`src/rtl/axi_rd_arb2_if.sv`:
```
// AXI read-channel bundle (AR + R) used for both requester ports and the
// downstream port of axi_rd_arb2.
interface axi_rd_arb2_if #(
  parameter int ADDR_W = 32,
  parameter int DATA_W = 32,
  parameter int ID_W   = 4
);
  logic [ADDR_W-1:0] araddr;
  logic [ID_W-1:0]   arid;
  logic [7:0]        arlen;
  logic [2:0]        arsize;
  logic [1:0]        arburst;
  logic              arvalid;
  logic              arready;
  logic [DATA_W-1:0] rdata;
  logic [ID_W-1:0]   rid;
  logic [1:0]        rresp;
  logic              rlast;
  logic              rvalid;
  logic              rready;

  modport master (
    output araddr, arid, arlen, arsize, arburst, arvalid, rready,
    input  arready, rdata, rid, rresp, rlast, rvalid
  );

  modport slave (
    input  araddr, arid, arlen, arsize, arburst, arvalid, rready,
    output arready, rdata, rid, rresp, rlast, rvalid
  );
endinterface

```
`src/rtl/axi_rd_arb2.sv`:
```
// Two-requester round-robin AXI read arbiter, one transaction in flight;
// whole bursts are routed to the granted requester by gnt, never by rid.
module axi_rd_arb2 #(
  parameter int ADDR_W = 32,
  parameter int DATA_W = 32,
  parameter int ID_W   = 4
) (
  input  logic           aclk,
  input  logic           aresetn,
  axi_rd_arb2_if.slave   s0,
  axi_rd_arb2_if.slave   s1,
  axi_rd_arb2_if.master  m
);

  typedef enum logic [1:0] {
    ST_IDLE = 2'd0,
    ST_ADDR = 2'd1,
    ST_DATA = 2'd2
  } state_t;

  state_t state_q, state_d;
  logic   gnt_q, gnt_d;
  logic   last_q, last_d;

  logic              ar_valid_s;
  logic              r_ready_s;
  logic              s0_arready_s, s1_arready_s;
  logic              s0_rvalid_s, s1_rvalid_s;
  logic [ADDR_W-1:0] araddr_s;
  logic [ID_W-1:0]   arid_s;
  logic [7:0]        arlen_s;
  logic [2:0]        arsize_s;
  logic [1:0]        arburst_s;
  logic [DATA_W-1:0] rdata_s;

  // last_q resets to 1 so requester 0 wins the first tie.
  always_ff @(posedge aclk) begin
    if (!aresetn) begin
      state_q <= ST_IDLE;
      gnt_q   <= 1'b0;
      last_q  <= 1'b1;
    end else begin
      state_q <= state_d;
      gnt_q   <= gnt_d;
      last_q  <= last_d;
    end
  end

  always_comb begin
    state_d = state_q;
    gnt_d   = gnt_q;
    last_d  = last_q;
    case (state_q)
      ST_IDLE: begin
        if (s0.arvalid && s1.arvalid) begin
          gnt_d   = ~last_q;
          last_d  = ~last_q;
          state_d = ST_ADDR;
        end else if (s0.arvalid) begin
          gnt_d   = 1'b0;
          last_d  = 1'b0;
          state_d = ST_ADDR;
        end else if (s1.arvalid) begin
          gnt_d   = 1'b1;
          last_d  = 1'b1;
          state_d = ST_ADDR;
        end else begin
          state_d = ST_IDLE;
        end
      end
      ST_ADDR: begin
        if (ar_valid_s && m.arready) begin
          state_d = ST_DATA;
        end else begin
          state_d = ST_ADDR;
        end
      end
      ST_DATA: begin
        if (m.rvalid && r_ready_s && m.rlast) begin
          state_d = ST_IDLE;
        end else begin
          state_d = ST_DATA;
        end
      end
      default: begin
        state_d = ST_IDLE;
      end
    endcase
  end

  // Handshake gating: only the granted side ever sees a ready/valid.
  always_comb begin
    ar_valid_s   = 1'b0;
    r_ready_s    = 1'b0;
    s0_arready_s = 1'b0;
    s1_arready_s = 1'b0;
    s0_rvalid_s  = 1'b0;
    s1_rvalid_s  = 1'b0;
    case (state_q)
      ST_IDLE: begin
        ar_valid_s = 1'b0;
      end
      ST_ADDR: begin
        if (gnt_q) begin
          ar_valid_s   = s1.arvalid;
          s1_arready_s = m.arready;
        end else begin
          ar_valid_s   = s0.arvalid;
          s0_arready_s = m.arready;
        end
      end
      ST_DATA: begin
        if (gnt_q) begin
          s1_rvalid_s = m.rvalid;
          r_ready_s   = s1.rready;
        end else begin
          s0_rvalid_s = m.rvalid;
          r_ready_s   = s0.rready;
        end
      end
      default: begin
        ar_valid_s = 1'b0;
      end
    endcase
  end

  // AR fields follow gnt regardless of state, so they stay stable while idle.
  always_comb begin
    if (gnt_q) begin
      araddr_s  = s1.araddr;
      arid_s    = s1.arid;
      arlen_s   = s1.arlen;
      arsize_s  = s1.arsize;
      arburst_s = s1.arburst;
    end else begin
      araddr_s  = s0.araddr;
      arid_s    = s0.arid;
      arlen_s   = s0.arlen;
      arsize_s  = s0.arsize;
      arburst_s = s0.arburst;
    end
  end

  assign rdata_s = m.rdata;

  assign m.araddr  = araddr_s;
  assign m.arid    = arid_s;
  assign m.arlen   = arlen_s;
  assign m.arsize  = arsize_s;
  assign m.arburst = arburst_s;
  assign m.arvalid = ar_valid_s;
  assign m.rready  = r_ready_s;

  assign s0.arready = s0_arready_s;
  assign s1.arready = s1_arready_s;
  assign s0.rvalid  = s0_rvalid_s;
  assign s1.rvalid  = s1_rvalid_s;

  assign s0.rdata = rdata_s;
  assign s1.rdata = rdata_s;
  assign s0.rid   = m.rid;
  assign s1.rid   = m.rid;
  assign s0.rresp = m.rresp;
  assign s1.rresp = m.rresp;
  assign s0.rlast = m.rlast;
  assign s1.rlast = m.rlast;

endmodule

```
`src/flat_wrapper.sv`:
```
// flat-port wrapper written by rule: the top's interface ports become plain ports
module axi_rd_arb2_flat 
#(
  parameter int ADDR_W = 32,
  parameter int DATA_W = 32,
  parameter int ID_W   = 4
)
  (aclk, aresetn, s0_araddr, s0_arid, s0_arlen, s0_arsize, s0_arburst, s0_arvalid, s0_rready, s0_arready, s0_rdata, s0_rid, s0_rresp, s0_rlast, s0_rvalid, s1_araddr, s1_arid, s1_arlen, s1_arsize, s1_arburst, s1_arvalid, s1_rready, s1_arready, s1_rdata, s1_rid, s1_rresp, s1_rlast, s1_rvalid, m_araddr, m_arid, m_arlen, m_arsize, m_arburst, m_arvalid, m_rready, m_arready, m_rdata, m_rid, m_rresp, m_rlast, m_rvalid);
  axi_rd_arb2_if #(.ADDR_W(ADDR_W), .DATA_W(DATA_W), .ID_W(ID_W)) s0_i ();
  axi_rd_arb2_if #(.ADDR_W(ADDR_W), .DATA_W(DATA_W), .ID_W(ID_W)) s1_i ();
  axi_rd_arb2_if #(.ADDR_W(ADDR_W), .DATA_W(DATA_W), .ID_W(ID_W)) m_i ();
  input  logic aclk;
  input  logic aresetn;
  input wire logic [$bits(s0_i.araddr)-1:0] s0_araddr;
  input wire logic [$bits(s0_i.arid)-1:0] s0_arid;
  input wire logic [$bits(s0_i.arlen)-1:0] s0_arlen;
  input wire logic [$bits(s0_i.arsize)-1:0] s0_arsize;
  input wire logic [$bits(s0_i.arburst)-1:0] s0_arburst;
  input wire logic [$bits(s0_i.arvalid)-1:0] s0_arvalid;
  input wire logic [$bits(s0_i.rready)-1:0] s0_rready;
  output wire logic [$bits(s0_i.arready)-1:0] s0_arready;
  output wire logic [$bits(s0_i.rdata)-1:0] s0_rdata;
  output wire logic [$bits(s0_i.rid)-1:0] s0_rid;
  output wire logic [$bits(s0_i.rresp)-1:0] s0_rresp;
  output wire logic [$bits(s0_i.rlast)-1:0] s0_rlast;
  output wire logic [$bits(s0_i.rvalid)-1:0] s0_rvalid;
  input wire logic [$bits(s1_i.araddr)-1:0] s1_araddr;
  input wire logic [$bits(s1_i.arid)-1:0] s1_arid;
  input wire logic [$bits(s1_i.arlen)-1:0] s1_arlen;
  input wire logic [$bits(s1_i.arsize)-1:0] s1_arsize;
  input wire logic [$bits(s1_i.arburst)-1:0] s1_arburst;
  input wire logic [$bits(s1_i.arvalid)-1:0] s1_arvalid;
  input wire logic [$bits(s1_i.rready)-1:0] s1_rready;
  output wire logic [$bits(s1_i.arready)-1:0] s1_arready;
  output wire logic [$bits(s1_i.rdata)-1:0] s1_rdata;
  output wire logic [$bits(s1_i.rid)-1:0] s1_rid;
  output wire logic [$bits(s1_i.rresp)-1:0] s1_rresp;
  output wire logic [$bits(s1_i.rlast)-1:0] s1_rlast;
  output wire logic [$bits(s1_i.rvalid)-1:0] s1_rvalid;
  output wire logic [$bits(m_i.araddr)-1:0] m_araddr;
  output wire logic [$bits(m_i.arid)-1:0] m_arid;
  output wire logic [$bits(m_i.arlen)-1:0] m_arlen;
  output wire logic [$bits(m_i.arsize)-1:0] m_arsize;
  output wire logic [$bits(m_i.arburst)-1:0] m_arburst;
  output wire logic [$bits(m_i.arvalid)-1:0] m_arvalid;
  output wire logic [$bits(m_i.rready)-1:0] m_rready;
  input wire logic [$bits(m_i.arready)-1:0] m_arready;
  input wire logic [$bits(m_i.rdata)-1:0] m_rdata;
  input wire logic [$bits(m_i.rid)-1:0] m_rid;
  input wire logic [$bits(m_i.rresp)-1:0] m_rresp;
  input wire logic [$bits(m_i.rlast)-1:0] m_rlast;
  input wire logic [$bits(m_i.rvalid)-1:0] m_rvalid;
  assign s0_i.araddr = s0_araddr;
  assign s0_i.arid = s0_arid;
  assign s0_i.arlen = s0_arlen;
  assign s0_i.arsize = s0_arsize;
  assign s0_i.arburst = s0_arburst;
  assign s0_i.arvalid = s0_arvalid;
  assign s0_i.rready = s0_rready;
  assign s0_arready = s0_i.arready;
  assign s0_rdata = s0_i.rdata;
  assign s0_rid = s0_i.rid;
  assign s0_rresp = s0_i.rresp;
  assign s0_rlast = s0_i.rlast;
  assign s0_rvalid = s0_i.rvalid;
  assign s1_i.araddr = s1_araddr;
  assign s1_i.arid = s1_arid;
  assign s1_i.arlen = s1_arlen;
  assign s1_i.arsize = s1_arsize;
  assign s1_i.arburst = s1_arburst;
  assign s1_i.arvalid = s1_arvalid;
  assign s1_i.rready = s1_rready;
  assign s1_arready = s1_i.arready;
  assign s1_rdata = s1_i.rdata;
  assign s1_rid = s1_i.rid;
  assign s1_rresp = s1_i.rresp;
  assign s1_rlast = s1_i.rlast;
  assign s1_rvalid = s1_i.rvalid;
  assign m_araddr = m_i.araddr;
  assign m_arid = m_i.arid;
  assign m_arlen = m_i.arlen;
  assign m_arsize = m_i.arsize;
  assign m_arburst = m_i.arburst;
  assign m_arvalid = m_i.arvalid;
  assign m_rready = m_i.rready;
  assign m_i.arready = m_arready;
  assign m_i.rdata = m_rdata;
  assign m_i.rid = m_rid;
  assign m_i.rresp = m_rresp;
  assign m_i.rlast = m_rlast;
  assign m_i.rvalid = m_rvalid;
  axi_rd_arb2 #(.ADDR_W(ADDR_W), .DATA_W(DATA_W), .ID_W(ID_W)) u_core (.aclk(aclk), .aresetn(aresetn), .s0(s0_i), .s1(s1_i), .m(m_i));
endmodule
```
`config.mk`:
```
export PLATFORM = asap7
export DESIGN_NAME = axi_rd_arb2_flat
export DESIGN_NICKNAME = d
export VERILOG_FILES = /design/src/rtl/axi_rd_arb2_if.sv /design/src/rtl/axi_rd_arb2.sv /design/src/flat_wrapper.sv
export SDC_FILE = /design/constraint.sdc
export NUM_CORES = 1
export LEC_CHECK = 0
export BUFFER_PORTS_ARGS = -buffer_cell BUFx2_ASAP7_75t_R
export CORE_MARGIN = 2
export CORE_UTILIZATION = 31
export CORNER = TC
export DETAILED_ROUTE_END_ITERATION = 12
export PLACE_DENSITY = 0.86
export RECOVER_POWER = 25
export SYNTH_ARGS = -nofsm -noshare
export SYNTH_HDL_FRONTEND = slang
export SYNTH_SLANG_ARGS = --single-unit
```
`constraint.sdc`:
```
# times in ps, capacitances in fF
create_clock -name aclk -period 420 [get_ports aclk]
set_clock_uncertainty 15 [all_clocks]
set_input_delay 63 -clock aclk [delete_from_list [all_inputs] [get_ports aclk]]
set_output_delay 63 -clock aclk [all_outputs]
set_load 5 [all_outputs]
```
==> results of run 1 <==
==> through the flow <==
stage          instance area [sq um]  util [%]  total power [mW]  cells  hold WS, ps
2_1_floorplan                   19.1         -             0.115    222         48.5
3_3_place_gp                    26.2      44.5             0.119    353         57.9
3_5_place_dp                    26.2      44.5             0.120    353         58.7
4_1_cts                         26.4      44.9             0.132    356         36.4
5_1_grt                         26.4      44.9             0.136    356         37.6
6_report                        26.4      44.9             0.130    356         37.4
==> worst max-delay path by stage <==
stage	start	end	slack, ps
after CTS	u_core.gnt_q	m_arvalid	75
after global placement	u_core.gnt_q	m_arvalid	116
final	u_core.gnt_q	m_arvalid	66
after global routing	u_core.gnt_q	m_arvalid	70
after detailed placement	u_core.gnt_q	m_arvalid	114
after floorplan	u_core.state_q[0]	s0_arready	179
==> sequential cells by signal, indices dropped and copies added (netlist names) <==
name and cells:
u_core.state_q 2, u_core.gnt_q 1, u_core.last_q 1
==> Yosys cell counts, drive strengths merged <==
| master | instances | area share, % |
|---|---|---|
| OA21 | 2 | 1.1 |
| OAI21 | 1 | 0.61 |
| AND2 | 54 | 25 |
| AND3 | 7 | 3.2 |
| OR3 | 1 | 0.46 |
| AND4 | 1 | 0.61 |
| INV | 4 | 0.99 |
| BUF | 90 | 35 |
| NAND2 | 2 | 1.2 |
| AOI21 | 1 | 0.61 |
| DFFHQN | 4 | 6.1 |
| OA211 | 1 | 0.61 |
| AO21 | 52 | 24 |
| NOR2 | 2 | 0.91 |
==> tightest hold or removal path: stages <==
cell and delay [ps]:
BUFx2 19, OAI21x1 9, AOI21x1 7
==> kinds of logic after synthesis <==
logic type      count (synthesis)  share of synthesized area (%)
buf+inv                        94                           35.7
flops                           4                           6.10
compound gates                 57                           26.8
simple gates                   67                           31.4
==> routing by layer <==
layer  vias to the layer above  GRT usage (%)
M7                           -              0
M6                           0           1.83
M5                          57           5.14
M4                         154           4.25
M3                         203           10.5
M2                         881           11.2
M1                         796              -
==> power by group <==
group          internal [mW]  leakage (nW)  total, mW  switching [mW]
Clock                0.00718         0.205     0.0118         0.00458
Combinational         0.0504          21.3      0.104          0.0540
Sequential            0.0128         0.898     0.0142         0.00134
Total                 0.0704          22.4      0.130          0.0599
==> cell type report <==
class,instances,area [sq um],share of cell area (%)
Inverter,4,0.190,0.718
Sequential cell,4,1.17,4.42
Multi-Input combinational cell,124,11.1,42.2
Clock buffer,3,0.219,0.829
Tap cell,56,1.63,6.19
Timing Repair Buffer,165,12.1,45.7
==> metrics.md, run 1 <==
| Metric | Value |
|---|---|
| Post-CTS Hold Buffers | 0 |
| Final WS setup | 65.7 ps |
| Dpl ws | 114 ps |
| Critical Path AT | 276 ps |
| Vias | 2091 |
| Max-slew violations | 0 |
| Worst-Skew Late Latency | 34 ps |
| Worst R2R End | u_core.state_q[0] |
| Nets | 447 |
| Core area | 58.8 sq um |
| Die height | 11.9 microns |
| Setup violators final | 0 |
| Max Used Layer | M6 |
| Max-cap violations | 0 |
| Final HPWL DP | 737 microns |
| HP Class | in -> reg |
| Power Dens Cells | 4940 mW/mm^2 |
| Mapped Area | 19.1 sq um |
| Post-synthesis cell type count | 20 |
| Hold path cells | 3 |
| DIE AREA | 141 sq um |
| CTS tree | done |
| Slowest stage delay, CP | 55 ps |
| Setup CP Type | reg -> out |
| Largest net degree at the start of global routing | 55 |
| DR vias/cell | 5.87 |
| Total grt overflow | 0 |
| Worst slew pin tran | 126 ps |
| Fillers | 312 |
| Final hold vios | 0 |
| Tcrit/Tclk final | 84.4% |
| Vias in the first global route | 2060 |
| GRT Resource Usage Total | 6.41% |
| Layout cell share with drive strength beyond 1 | 76.3% |
| M2 wire length | 245 microns |
| H-tree Lvls | 1 |
| Post-synthesis cell count | 222 |
| WP depth | 5 |
| M3 wire len | 275 microns |
| R2R setup slack | 145 ps |
| Commonest non-fill, non-tap cell in the layout | BUFx2 |
| TritonRoute pass-1 iters | 2 |
| Max VDD drop | 0.000640 V |
| CP delay by family, top | buffers and inverters |
| Register area share after synthesis | 6.10% |
| Unrepaired setup endpoints after global routing | false |
| Syn Area/Cell | 0.0862 sq um |
| Root buf cell | BUFx2 |
| RR Startpoint | u_core.gnt_q |
| Slowest-stage cell, CP | DFFHQNx1 |
| IO Pins | 278 |
| CTS buffer count | 3 |
| Final min period | 354 ps |
| Worst Setup Start Kind | flip-flop |
| Hold Path End | u_core.state_q[1] |
| Initial drt markers | 34 |
| Routed wire per std cell | 2.30 microns |
| CP cell instances | BUFx3, AND2x4, AO21x2, AND3x1, BUFx2 |
| Reg clk slew, reported paths | 10 ps |
| Status | finished clean |
| Inserted Diodes | 0 |
| Worst reg2reg path depth | 5 |
| Most frequent cells in the layout | 166 x BUFx2, 53 x AND2x2, 51 x AO21x1 |
| Post-Route WL | 818 microns |
| Net Count, Synth | 367 |
| Worst Path Required | 342 ps |
| Clk sinks | 4 |
| CP Max Fanout | 54 |
| Pleak | 22.4 nW |
| Post_cts resized | 0 |
| YS warnings | 1 |
| Initial Util | 32.5% |
| Total Neg Setup Slack | 0 ps |
| Number of routed nets with antenna violations | 0 |
| Worst hold start | aresetn |
| F_max | 2820 MHz |
| Flops & latches, synth | 4 |
| Synth-to-Final Area Change | 38.0% |
| CP bufs+invs | 2 |
| GP Congestion | 0.556 |
| Clock Path Buffers | 2 |
| Global-route wire length before repair | 1.14 mm |
| Post CTS Setup Buffer Count | 0 |
| Die width | 11.9 microns |
| Row count | 28 |
| M4 WL | 136 microns |
| CP Capture Type | output pin |
| PortBufs | 163 |
| # DRC | 0 |
| Slew HR | 60.7% |
Note: power is estimated with default switching activity, not from simulation.
==> run 2: changes to the inputs <==
--- a/config.mk
+++ b/config.mk
@@ -7,10 +7,10 @@
 export LEC_CHECK = 0
 export BUFFER_PORTS_ARGS = -buffer_cell BUFx2_ASAP7_75t_R
 export CORE_MARGIN = 2
-export CORE_UTILIZATION = 31
+export CORE_UTILIZATION = 26
 export CORNER = TC
 export DETAILED_ROUTE_END_ITERATION = 12
-export PLACE_DENSITY = 0.86
+export PLACE_DENSITY = 0.77
 export RECOVER_POWER = 25
 export SYNTH_ARGS = -nofsm -noshare
 export SYNTH_HDL_FRONTEND = slang
==> constraint.sdc (replaced) <==
# times in ps, capacitances in fF
create_clock -name aclk -period 320 [get_ports aclk]
set_clock_uncertainty 15 [all_clocks]
set_input_delay 48 -clock aclk [delete_from_list [all_inputs] [get_ports aclk]]
set_output_delay 48 -clock aclk [all_outputs]
set_load 5 [all_outputs]
==> run 2 against run 1 <==
  * Critical path depth decreased by 1
  * Sequential share of layout area decreased by 0.058 points
  * Cell count up 2.2%
  * Combinational power increased by 32%
  * First-iteration DRC count is 29% lower
  * Clock power up 30%
  * Largest power group unchanged
  * Register-to-register slack worse by 37 ps
  * Die area is 13% higher
  * Count of clock-buffer cells in the layout is the same
  * Sequential power increased by 34%
  * Global-route usage down 0.55 points
==> metrics.md, run 2 (synthesis gave the netlist of run 1 again) <==
| Metric | Value |
|---|---|
| Status | finished clean |
| Final min period | 304 ps |
| Max-slew violations | 0 (unchanged) |
| Inserted Diodes | 0 (unchanged) |
| CTS buffer count | 3 (unchanged) |
| Worst-Skew Late Latency | 34 ps (about the same) |
| DIE AREA | 158 sq um (+13%) |
| Clk sinks | 4 (unchanged) |
| Routed wire per std cell | 2.24 microns (-2.3%) |
| Tcrit/Tclk final | 95.1% |
| Nets | 449 (+0.45%) |
| Pleak | 22.7 nW (+1.4%) |
| PortBufs | 163 (unchanged) |
| Worst slew pin tran | 78.0 ps (-47.8 ps) |
| F_max | 3290 MHz |
| Largest net degree at the start of global routing | 33 (-40%) |
| Total grt overflow | 0 (unchanged) |
| Initial Util | 27.0% (-5.6 points) |
| Post CTS Setup Buffer Count | 0 (unchanged) |
| R2R setup slack | 108 ps (-37 ps) |
| Final HPWL DP | 745 microns (+1.2%) |
| Final Util | 37.7% (-7.2 points) |
| Root buf cell | BUFx2 |
| Worst Path Required | 257 ps (-85 ps) |
| Core area | 71.0 sq um (+21%) |
| Commonest non-fill, non-tap cell in the layout | BUFx2 |
| HP Class | in -> reg |
| CP Capture Type | output pin |
| GP Congestion | 0.530 (-4.7%) |
| Global-route wire length before repair | 1.20 mm (+5.2%) |
| Largest regs | u_core.state_q x2, u_core.gnt_q x1, u_core.last_q x1 |
| Row count | 31 (+11%) |
| CP Max Fanout | 28 (-48%) |
| Total Neg Setup Slack | 0 ps (unchanged) |
| Final hold vios | 0 (unchanged) |
| H-tree Lvls | 1 (unchanged) |
| Initial drt markers | 24 (-29%) |
| DR vias/cell | 5.81 (-1.1%) |
| Synth-to-Final Area Change | 39.8% |
| Layout cell share with drive strength beyond 1 | 76.5% (+0.16 points) |
| Placed insts | 361 (+2.3%) |
| Setup CP Type | reg -> out |
| Power Dens Cells | 6410 mW/mm^2 (+30%) |
| Clock Path Buffers | 2 (unchanged) |
| Largest reg by FF count | u_core.state_q |
| Vias in the first global route | 2068 (+0.39%) |
| Most frequent cells in the layout | 166 x BUFx2, 53 x AND2x2, 51 x AO21x1 |
| Reg clk slew, reported paths | 9 ps (about the same) |
| Max VDD drop | 0.000950 V (+49%) |
| Non-Filler Instances | 364 (+2.2%) |
| Die height | 12.6 microns (+6.1%) |
| CTS tree | done |
| Max reg flops | 2 (unchanged) |
| Post_cts resized | 0 (unchanged) |
| IO Pins | 278 (unchanged) |
| GRT Resource Usage Total | 5.86% (-0.55 points) |
| Unrepaired setup endpoints after global routing | false |
| Number of routed nets with antenna violations | 0 (unchanged) |
| Fillers | 381 (+22%) |
| Max-cap violations | 0 (unchanged) |
| Slew HR | 75.6% (+15 points) |
| Post-Route WL | 817 microns (-0.12%) |
| Setup violators final | 0 (unchanged) |
| TritonRoute pass-1 iters | 2 (unchanged) |
| Die width | 12.6 microns (+6.1%) |
| Critical Path AT | 241 ps (-35 ps) |
| Vias | 2114 (+1.1%) |
| Worst Setup Start Kind | flip-flop |
| Post-CTS Hold Buffers | 0 (unchanged) |
| # DRC | 0 (unchanged) |
## run 2: changes by cell type in the layout (fill, tap and decap cells not counted)
cell	change
BUFx3	+2
## run 2: layout make-up
cell class	instances	area [sq um]	share of cell area, %
multi-input cells	124	11.1	41.6
repair buffers	167	12.2	45.7
clock buffers	3	0.219	0.818
inverters	4	0.190	0.709
flip-flops and latches	4	1.17	4.36
well taps	62	1.81	6.76
## run 2: critical path: stages, from the launching register on
cell,delay (ps)
DFFHQNx1,73
BUFx3,46
AND2x2,33
AO21x1,21
BUFx2,27
## run 2: routing by layer
metal	track usage [%]	wire length (microns)
M4	4.44	142
M5	5.13	143
M7	0	0
M2	9.17	210
M6	1.03	15
M3	10.0	306
## run 2: final timing paths
path,startpoint,endpoint,cells after the start
min,aresetn,u_core.state_q[1],3
min reg2reg,u_core.state_q[0],u_core.state_q[1],2
max reg2reg,u_core.gnt_q,u_core.state_q[0],4
max,u_core.gnt_q,m_araddr[12],4
## run 2: stage by stage
step / cell area (sq um) / total power, mW / hold slack, ps / worst slack (ps)
2_1_floorplan: 19.1 / 0.151 / 33.5 / 94.2
6_report: 26.7 / 0.171 / 22.7 / 15.6
3_5_place_dp: 26.5 / 0.158 / 58.1 / 52.9
5_1_grt: 26.7 / 0.179 / 21.2 / 3.16
3_3_place_gp: 26.5 / 0.157 / 57.4 / 55.1
4_1_cts: 26.7 / 0.174 / 21.4 / 14.4
## run 2: report_power, final
group	leakage (nW)	switching (mW)	internal [mW]
Clock	0.205	0.00584	0.00941
Sequential	0.898	0.00219	0.0168
Combinational	21.6	0.0704	0.0668
==> run 3: changes to the inputs <==
--- a/config.mk
+++ b/config.mk
@@ -5,12 +5,14 @@
 export SDC_FILE = /design/constraint.sdc
 export NUM_CORES = 1
 export LEC_CHECK = 0
+export ABC_AREA = 1
 export BUFFER_PORTS_ARGS = -buffer_cell BUFx2_ASAP7_75t_R
 export CORE_MARGIN = 2
-export CORE_UTILIZATION = 26
+export CORE_UTILIZATION = 30
 export CORNER = TC
+export CTS_CLUSTER_DIAMETER = 40
 export DETAILED_ROUTE_END_ITERATION = 12
-export PLACE_DENSITY = 0.77
+export PLACE_DENSITY = 0.82
 export RECOVER_POWER = 25
 export SYNTH_ARGS = -nofsm -noshare
 export SYNTH_HDL_FRONTEND = slang
==> constraint.sdc (replaced) <==
# times in ps, capacitances in fF
create_clock -name aclk -period 340 [get_ports aclk]
set_clock_uncertainty 15 [all_clocks]
set_input_delay 51 -clock aclk [delete_from_list [all_inputs] [get_ports aclk]]
set_output_delay 51 -clock aclk [all_outputs]
set_load 5 [all_outputs]
==> run 3 against run 2 <==
  * Hold slack got worse by 4.2 ps
  * Area after synthesis rose by 4.6%
  * Worst setup slack improved by 12 ps
  * Count of clock-buffer cells in the layout rose by 1
  * Critical path depth did not move
  * Synthesized cell count rose by 4.5%
  * Routed wire length fell by 2.4%
  * First-iteration DRC count rose by 8.3%
  * Global-route usage rose by 0.17 points
  * Design area rose by 2.8%
  * Total power fell by 0.41%
  * Critical path type unchanged
  * Critical endpoint is now m_araddr[8]
  * Largest cell class unchanged
==> metrics.md, run 3 <==
| Metric | Value |
|---|---|
| Status | finished clean |
| Pleak | 22.8 nW (+0.51%) |
| Vias | 2154 (+1.9%) |
| Clk network pwr share | 10.7% (+1.8 points) |
| Reg clk slew, reported paths | 9 ps (about the same) |
| R2R setup slack | 128 ps (+20 ps) |
| Commonest non-fill, non-tap cell in the layout | BUFx2 |
| Sequential cell fraction of total power | 10.3% (-0.8 points) |
| CP Capture Type | output pin |
| Most frequent cells in the layout | 167 x BUFx2, 50 x AND2x2, 49 x AO21x1 |
| Post-synthesis cell type count | 15 (-25%) |
| GRT Resource Usage Total | 6.03% (+0.17 points) |
| CP delay by family, top | flip-flops |
| Synth cell count leaders | 87 x BUFx2, 50 x AND2x2, 49 x AO21x1, 13 x NAND2x1, 9 x INVx1 |
| TritonRoute pass-1 iters | 2 (unchanged) |
| Worst slew pin tran | 94.2 ps (+16.2 ps) |
| Post CTS Setup Buffer Count | 0 (unchanged) |
| Vias in the first global route | 2110 (+2.0%) |
| Most common cell in the netlist | BUFx2 |
| Total Neg Setup Slack | 0 ps (unchanged) |
| CP Max Fanout | 31 (+11%) |
| Core area | 63.4 sq um (-11%) |
| Tcrit/Tclk final | 91.9% |
| YS warnings | 1 (unchanged) |
| Sw Ratio | 47.1% (+1.4 points) |
| Largest regs | u_core.state_q x2, u_core.gnt_q x1, u_core.last_q x1 |
| Max-slew violations | 0 (unchanged) |
| Final hold vios | 0 (unchanged) |
| Global-route wire length before repair | 1.15 mm (-3.8%) |
| Die height | 12.2 microns (-3.3%) |
| Final HPWL DP | 727 microns (-2.5%) |
| Non-Filler Instances | 370 (+1.6%) |
| Worst-Skew Late Latency | 36 ps (+2 ps) |
| Final Power | 171 uW (-0.41%) |
| Cell Int Power | 90.3 uW (-2.9%) |
| CTS tree | done |
| Initial Util | 31.5% (+4.6 points) |
| # DRC | 0 (unchanged) |
| Final min period | 313 ps |
| Max VDD drop | 0.000826 V (-13%) |
| Clk sinks | 4 (unchanged) |
| Initial drt markers | 26 (+8.3%) |
| Slowest-stage cell, CP | DFFHQNx2 |
| Nets | 458 (+2.0%) |
| Cell accounting for the most synthesized area | BUFx2 |
| Hold path cells | 2 (-1) |
| Slowest stage delay, CP | 74 ps (+2 ps) |
| Die width | 12.2 microns (-3.3%) |
| PortBufs | 163 (unchanged) |
| Clock Path Buffers | 2 (unchanged) |
| Largest reg by FF count | u_core.state_q |
| H-tree Lvls | 1 (unchanged) |
| Worst reg2reg path depth | 5 (+1) |
| HP Class | in -> reg |
| Worst Path Required | 274 ps (+17 ps) |
| Synth-to-Final Area Change | 37.4% |
| Combinational power share | 78.9% (-1.1 points) |
| Hold Path End | u_core.last_q |
| IO Pins | 278 (unchanged) |
| Routed wire per std cell | 2.15 microns (-4.0%) |
| CP bufs+invs | 2 (unchanged) |
| RR Startpoint | u_core.gnt_q |
| Syn Area/Cell | 0.0862 sq um (about the same) |
| Largest net degree at the start of global routing | 56 (+70%) |
| DIE AREA | 148 sq um (-6.4%) |
| Post-CTS Hold Buffers | 0 (unchanged) |
| Root buf cell | BUFx2 |
| Switching pwr | 80.4 uW (+2.6%) |
| CP cell instances | BUFx3, AND2x2, AO21x1, BUFx2 |
| Ys flop type | DFFHQNx1 |
| Worst R2R End | u_core.state_q[1] |
| GP Congestion | 0.547 (+3.3%) |
| DR vias/cell | 5.82 (+0.24%) |
| Register area share after synthesis | 5.83% (-0.27 points) |
| Max reg flops | 2 (unchanged) |
| F_max | 3200 MHz |
| Total grt overflow | 0 (unchanged) |
| Row count | 29 (-6.5%) |
| Unrepaired setup endpoints after global routing | false |
| Power Dens Cells | 6210 mW/mm^2 (-3.1%) |
| CTS buffer count | 3 (unchanged) |
| Worst hold start | aresetn |
| Top cells by area, synth | BUFx2 32%, AND2x2 22%, AO21x1 21% |
| Async SR Flop Fraction | 0% (unchanged) |
| Worst Setup Start Kind | flip-flop |
| Flops & latches, synth | 4 (unchanged) |
| Post-synthesis cell count | 232 (+4.5%) |
| Max-cap violations | 0 (unchanged) |
| Critical Path AT | 247 ps (+5 ps) |
| Inserted Diodes | 0 (unchanged) |
| Setup violators final | 0 (unchanged) |
| Area share of the leading cell type in the synthesized netlist | 31.7% (-1.8 points) |
| Placed insts | 366 (+1.4%) |
| Number of routed nets with antenna violations | 0 (unchanged) |
| Net Count, Synth | 377 (+2.7%) |
| Post_cts resized | 0 (unchanged) |
| Slew HR | 70.5% (-5.1 points) |
| Setup CP Type | reg -> out |
| Final Util | 43.3% (+5.7 points) |
| Mapped Area | 20.0 sq um (+4.6%) |
| Hold_ws | 18.5 ps (-4.19 ps) |
| Post-Route WL | 797 microns (-2.4%) |
| Layout cell share with drive strength beyond 1 | 71.2% (-5.3 points) |
## run 3: worst max path at each step
stage / slack, ps / end / cells after the start / from
floorplan: 110 / m_araddr[0] / 4 / u_core.gnt_q
global placement: 69 / m_araddr[8] / 4 / u_core.gnt_q
detailed placement: 68 / m_araddr[8] / 4 / u_core.gnt_q
CTS: 29 / m_araddr[8] / 4 / u_core.gnt_q
global route: 22 / m_araddr[8] / 4 / u_core.gnt_q
finish: 27 / m_araddr[8] / 4 / u_core.gnt_q
## run 3: kinds of logic (layout without fill, tap and decap cells)
family / count (synthesis) / in the layout / synth area share (%)
compound gates: 57 / 57 / 26.1
flops: 4 / 4 / 5.83
simple gates: 72 / 72 / 32.5
buf+inv: 99 / 179 / 35.6
## run 3: through the flow
step	worst slack [ps]	cell area, sq um
global route	21.5	27.5
finish	27.4	27.5
detailed placement	68.0	27.2
global placement	68.8	27.2
floorplan	110	20.0
CTS	29.3	27.5
## run 3: area by class of cell
cell class	instances	area [sq um]
multi-input cells	129	11.7
clock buffers	4	0.292
flip-flops and latches	4	1.18
well taps	58	1.69
fillers	350	35.9
inverters	10	0.539
repair buffers	165	12.1
## run 3: power groups by stage
stage	combinational [mW]	sequential, mW	clock [mW]
6_report	0.135	0.0176	0.0183
3_3_place_gp	0.135	0.0179	0
5_1_grt	0.141	0.0177	0.0192
2_1_floorplan	0.130	0.0172	0
3_5_place_dp	0.136	0.0180	0
4_1_cts	0.136	0.0176	0.0187
## run 3: worst reg2reg max path: cells and delay by family, from the launching register on
kind | cells | stage delay (ps)
flip-flops | 1 | 74
AND/OR/NAND/NOR | 2 | 52
AO/OA/AOI/OAI | 2 | 32
buffers and inverters | 1 | 29
## run 3: layer usage
layer	vias to the layer above	routed length (microns)	track usage, %
M5	48	148	5.78
M2	912	229	9.62
M7	-	0	0
M3	204	285	10.2
M6	0	17	1.28
M1	820	-	-
M4	170	117	3.92
